--- src/rtl/regfile_mp_sb.sv ---
// Multi-read-port register file with same-cycle write bypass and a per-register
// pending-write scoreboard used by decode to stall on RAW hazards.
module regfile_mp_sb #(
   parameter int XLEN  = 32,
   parameter int NREGS = 32,
   parameter int NRP   = 2,
   parameter int AW    = $clog2(NREGS)
) (
   input  logic                clk,
   input  logic                rst,
   input  logic                we,
   input  logic [AW-1:0]       wa,
   input  logic [XLEN-1:0]     wd,
   input  logic [NRP*AW-1:0]   ra,
   output logic [NRP*XLEN-1:0] rdata,
   output logic [NRP-1:0]      rbusy,
   input  logic                iss_valid,
   input  logic [AW-1:0]       iss_rd,
   output logic [NREGS-1:0]    busy_vec
);

   logic [XLEN-1:0]  regs_q [NREGS];
   logic [XLEN-1:0]  regs_d [NREGS];
   logic [NREGS-1:0] busy_q;
   logic [NREGS-1:0] busy_d;

   always_comb begin
      regs_d = regs_q;
      busy_d = busy_q;
      if (we && (wa != '0)) begin
         regs_d[wa] = wd;
      end
      for (int i = 1; i < NREGS; i++) begin
         if (we && (wa == AW'(i))) begin
            busy_d[i] = 1'b0;
         end
         // Applied after the clear so a newer producer keeps the register pending.
         if (iss_valid && (iss_rd == AW'(i))) begin
            busy_d[i] = 1'b1;
         end
      end
      busy_d[0] = 1'b0;
   end

   always_ff @(posedge clk or posedge rst) begin
      if (rst) begin
         regs_q <= '{default: '0};
         busy_q <= '0;
      end else begin
         regs_q <= regs_d;
         busy_q <= busy_d;
      end
   end

   assign busy_vec = busy_q;

   generate
      for (genvar gi = 0; gi < NRP; gi++) begin : g_rport
         logic [AW-1:0]   ra_k;
         logic [XLEN-1:0] rdata_k;
         logic            rbusy_k;

         assign ra_k = ra[gi*AW +: AW];

         always_comb begin
            rdata_k = regs_q[ra_k];
            rbusy_k = busy_q[ra_k];
            if (ra_k == '0) begin
               rdata_k = '0;
               rbusy_k = 1'b0;
            end else if (we && (wa == ra_k)) begin
               // A result landing this cycle resolves the hazard immediately.
               rdata_k = wd;
               rbusy_k = 1'b0;
            end
         end

         assign rdata[gi*XLEN +: XLEN] = rdata_k;
         assign rbusy[gi]              = rbusy_k;
      end
   endgenerate

endmodule

--- config.mk ---
export PLATFORM = ihp-sg13g2
export DESIGN_NAME = regfile_mp_sb
export DESIGN_NICKNAME = d
export VERILOG_FILES = /design/src/rtl/regfile_mp_sb.sv
export SDC_FILE = /design/constraint.sdc
export NUM_CORES = 2
export LEC_CHECK = 0
export ABC_AREA = 0
export BUFFER_PORTS_ARGS = -buffer_cell sg13g2_buf_2
export CAP_MARGIN = 30
export CORE_MARGIN = 22
export CORE_UTILIZATION = 55
export CTS_CLUSTER_SIZE = 4
export DETAILED_ROUTE_END_ITERATION = 12
export HOLD_SLACK_MARGIN = 0.08
export PLACE_DENSITY = 0.74
export SYNTH_ARGS = -nofsm -noshare
export SYNTH_HDL_FRONTEND = slang
export SYNTH_SLANG_ARGS = --single-unit
--- constraint.sdc ---
create_clock -name clk -period 25.6 [get_ports clk]
set_clock_uncertainty 0.1 [all_clocks]
set_input_delay 1.28 -clock clk [delete_from_list [all_inputs] [get_ports clk]]
set_output_delay 1.28 -clock clk [all_outputs]
set_load 0.01 [all_outputs]
==> impl_summary.log <==
INFO  metric final.period_utilization = 0.246
INFO  metric detail_route.wirelength = 280000 um
INFO  metric grt_first_pass_wirelength = 390000 um
INFO  metric initial_core_util = 0.555
INFO  metric postCtsHoldBufs = 0
INFO  metric tritoncts_clock_tree = done
INFO  metric port_buffers = 152
INFO  metric layout_commonest_cell = sg13g2_mux2_1
INFO  metric power_per_cell_area = 50.2 nW/um^2
INFO  metric synth_area_leaders = sg13g2_dfrbpq_1, sg13g2_mux2_1, sg13g2_mux4_1, sg13g2_buf_8, sg13g2_o21ai_1
INFO  metric grt.total_usage = 0.152
INFO  metric final.setup.tns = 0 ns
INFO  metric final-hold-violation-count = 0
INFO  metric insertion_delay = 0.41 ns
INFO  metric slowest_stage = sg13g2_buf_1
INFO  metric finish.instance_area = 120000 um^2
INFO  metric syn-mean-instance-area = 24.9 um^2
INFO  metric outcome = complete, but fails checks
INFO  metric die_y = 482 um
INFO  metric crit_chain = buf_2 -> buf_1 -> buf_1 -> buf_1 -> buf_1 -> buf_1 -> buf_1 -> buf_1 -> buf_1 -> buf_1 -> mux4_1 -> nor2_1 -> nor3_1 -> o21ai_1 -> o21ai_1 -> buf_2
INFO  metric yosys.cell_types.count = 39
INFO  metric route.metal4.wl = 20000 um
INFO  metric startpoint_type = primary input
INFO  metric ys.flop_type = sg13g2_dfrbpq_1
INFO  metric design.die.area = 232000 um^2
INFO  metric cts.clk_slew.worst_paths = 0.02 ns
INFO  metric numCtsBuffers = 337
INFO  metric synthDominantCellAreaShare = 0.475
INFO  metric tightestPinTransition = 2.14 ns
INFO  metric peakVddDrop = 0.00153 V
INFO  metric total_power = 6.02 mW
INFO  metric setup_violations = 0
INFO  metric metal3WireLength = 131000 um
INFO  metric layout-area-overhead-vs-synth = 13.5%
INFO  metric slew_headroom = 0.148
INFO  metric cp_class = primary input to output pin
INFO  metric route.layer.metal2.wl = 127000 um
INFO  metric dr.pass1.iters = 8
INFO  metric max-clock-path-buffers = 4
INFO  metric cts.sinks = 1023
INFO  metric path_common_cell = sg13g2_buf_1
INFO  metric rsz_0062_raised_after_global_routing = false
INFO  metric max_cap_viol_count = 0
INFO  metric placed_area = 105000 um^2
INFO  metric vias = 42000
INFO  metric postCtsResizedCells = 0
INFO  metric violations = max-fanout violations
INFO  metric clock_tree.root_cell = sg13g2_buf_16
INFO  metric crit_buf_inv = 11
INFO  metric cp-end-kind = output pin
INFO  metric post_synth_instance_area = 106000 um^2
INFO  metric yosysWarnings = 1
INFO  metric final_net_count = 4980
INFO  metric route.detailed.vias_per_inst = 8.53
INFO  metric synth_sequential_area_ratio = 0.475
INFO  metric number_of_antenna_diodes = 0
INFO  metric globalplace.congestion = 0.536
INFO  metric largest_delay_contributor_family_on_the_critical_path = buffers and inverters
INFO  metric fp.coreArea = 190000 um^2
INFO  metric grt-ovfl-total = 0
INFO  metric die_width = 482 um
INFO  metric post-dp-hpwl = 203000 um
INFO  metric tap_cells = 0
INFO  metric arrival = 4.92 ns
INFO  metric finish.utilization = 0.630
INFO  metric min-delay-path-class = register to register
INFO  metric static-leakage-power = 5540 nW
INFO  metric leading_area_contributor_after_synthesis = sg13g2_dfrbpq_1
INFO  metric h-tree-depth = 6
INFO  metric via_count_of_the_first_global_routing_pass = 41600
INFO  metric report.final.slew_viol_count = 0
INFO  metric number_of_max_fanout_violations_in_the_final_report = 1
INFO  metric fmax = 0.159 GHz
INFO  metric synth_cells = 4234
INFO  metric post_route_antenna_net_violation_count = 0
INFO  metric critical_path_required = 24.22 ns
INFO  metric initialDrtViolationCount = 3803
INFO  metric finalCriticalPeriod = 6.30 ns
INFO  metric design.portCount = 154
INFO  metric synth_nets = 4290
INFO  metric antenna_found_initial = 1
INFO  metric row_count = 115
INFO  metric drive_above_1_share = 0.104
INFO  metric commonest_cells_after_routing_fill_and_taps_aside = sg13g2_mux2_1, sg13g2_dfrbpq_1, sg13g2_buf_1, sg13g2_mux4_1, sg13g2_buf_16
INFO  metric grt_max_degree = 17
INFO  metric cpPeakStageDelay = 0.39 ns
INFO  metric post_drt_wl_per_cell = 56.9 um
INFO  metric critical_path.max_fanout = 8
INFO  metric drt_drc_violations_left = 0
INFO  metric ys_seq_elements = 1023
INFO  metric post_cts.repair.setup_buffers = 0
-- Yosys cell counts, types with 81 or more instances --
cell / n
sg13g2_mux2_1: 1175
sg13g2_dfrbpq_1: 1023
sg13g2_mux4_1: 428
sg13g2_o21ai_1: 240
sg13g2_buf_1: 157
sg13g2_buf_8: 156
sg13g2_nor2_1: 156
sg13g2_buf_4: 134
sg13g2_nand2_1: 129
sg13g2_a22oi_1: 90
sg13g2_buf_2: 87
sg13g2_nand2b_1: 81
-- report_power, final --
part	switching (mW)	total [mW]	internal [mW]
registers	0.179	2.75	2.57
clock network	0.698	2.61	1.91
logic	0.271	0.652	0.380
total	1.15	6.02	4.86
-- area by class of cell --
cell class | count | area [um^2]
fill | 8121 | 70500
sequential | 1023 | 50100
multi-input combinational | 2653 | 47600
clock buffer | 337 | 15300
timing repair buffer | 889 | 6730
inverter | 19 | 114
tie | 1 | 7.26
clock inverter | 1 | 5.44
-- state kept, by name, indices dropped and copies added, names as in the netlist --
| name | cells |
|---|---|
| regs_q | 992 |
| busy_vec | 31 |
-- worst min-delay path: stages (launching register included) --
cell	delay [ns]
sg13g2_dfrbpq_1	0.18
sg13g2_nand2_1	0.04
sg13g2_o21ai_1	0.05
-- per-layer routing --
| layer | track usage | share of wire |
|---|---|---|
| Metal2 | 0.345 | 0.45 |
| Metal3 | 0.257 | 0.47 |
| Metal4 | 0.0131 | 0.072 |
| Metal5 | 0.00225 | 0.0065 |
-- path summary, 6_finish.rpt --
check                        startpoint      endpoint  slack, ns  cells after the start
setup reg to reg           busy_vec[25]  busy_vec[25]      24.91                      2
min in group asynchronous           rst   regs_q[879]       1.20                      3
hold reg to reg             regs_q[909]   regs_q[909]       0.22                      2
setup / recovery                  ra[0]     rdata[20]      19.30                     16
max in group asynchronous           rst   regs_q[545]      21.83                     11
hold / removal              regs_q[909]   regs_q[909]       0.22                      2
-- stage by stage --
| stage | hold slack [ns] | worst slack [ns] | cells |
|---|---|---|---|
| finish | 0.217 | 19.30 | 4923 |
| global route | 0.227 | 19.15 | 4923 |
| CTS | 0.201 | 19.35 | 4923 |
| detailed placement | 0.195 | 19.37 | 4585 |
| global placement | 0.191 | 19.37 | 4585 |
| floorplan | 0.172 | 6.89 | 4234 |
-- kinds of logic after synthesis --
| kind of cell | after synthesis | synth area share |
|---|---|---|
| AOI/OAI and AO/OA | 484 | 0.0478 |
| xor gates and xnor gates | 10 | 0.00138 |
| buffers and inverters | 557 | 0.0744 |
| DFF | 1023 | 0.475 |
| muxes | 1603 | 0.357 |
| other | 1 | 0.0000688 |
| and+or+nand+nor | 556 | 0.0449 |
Power figures use the tool's default switching activity.
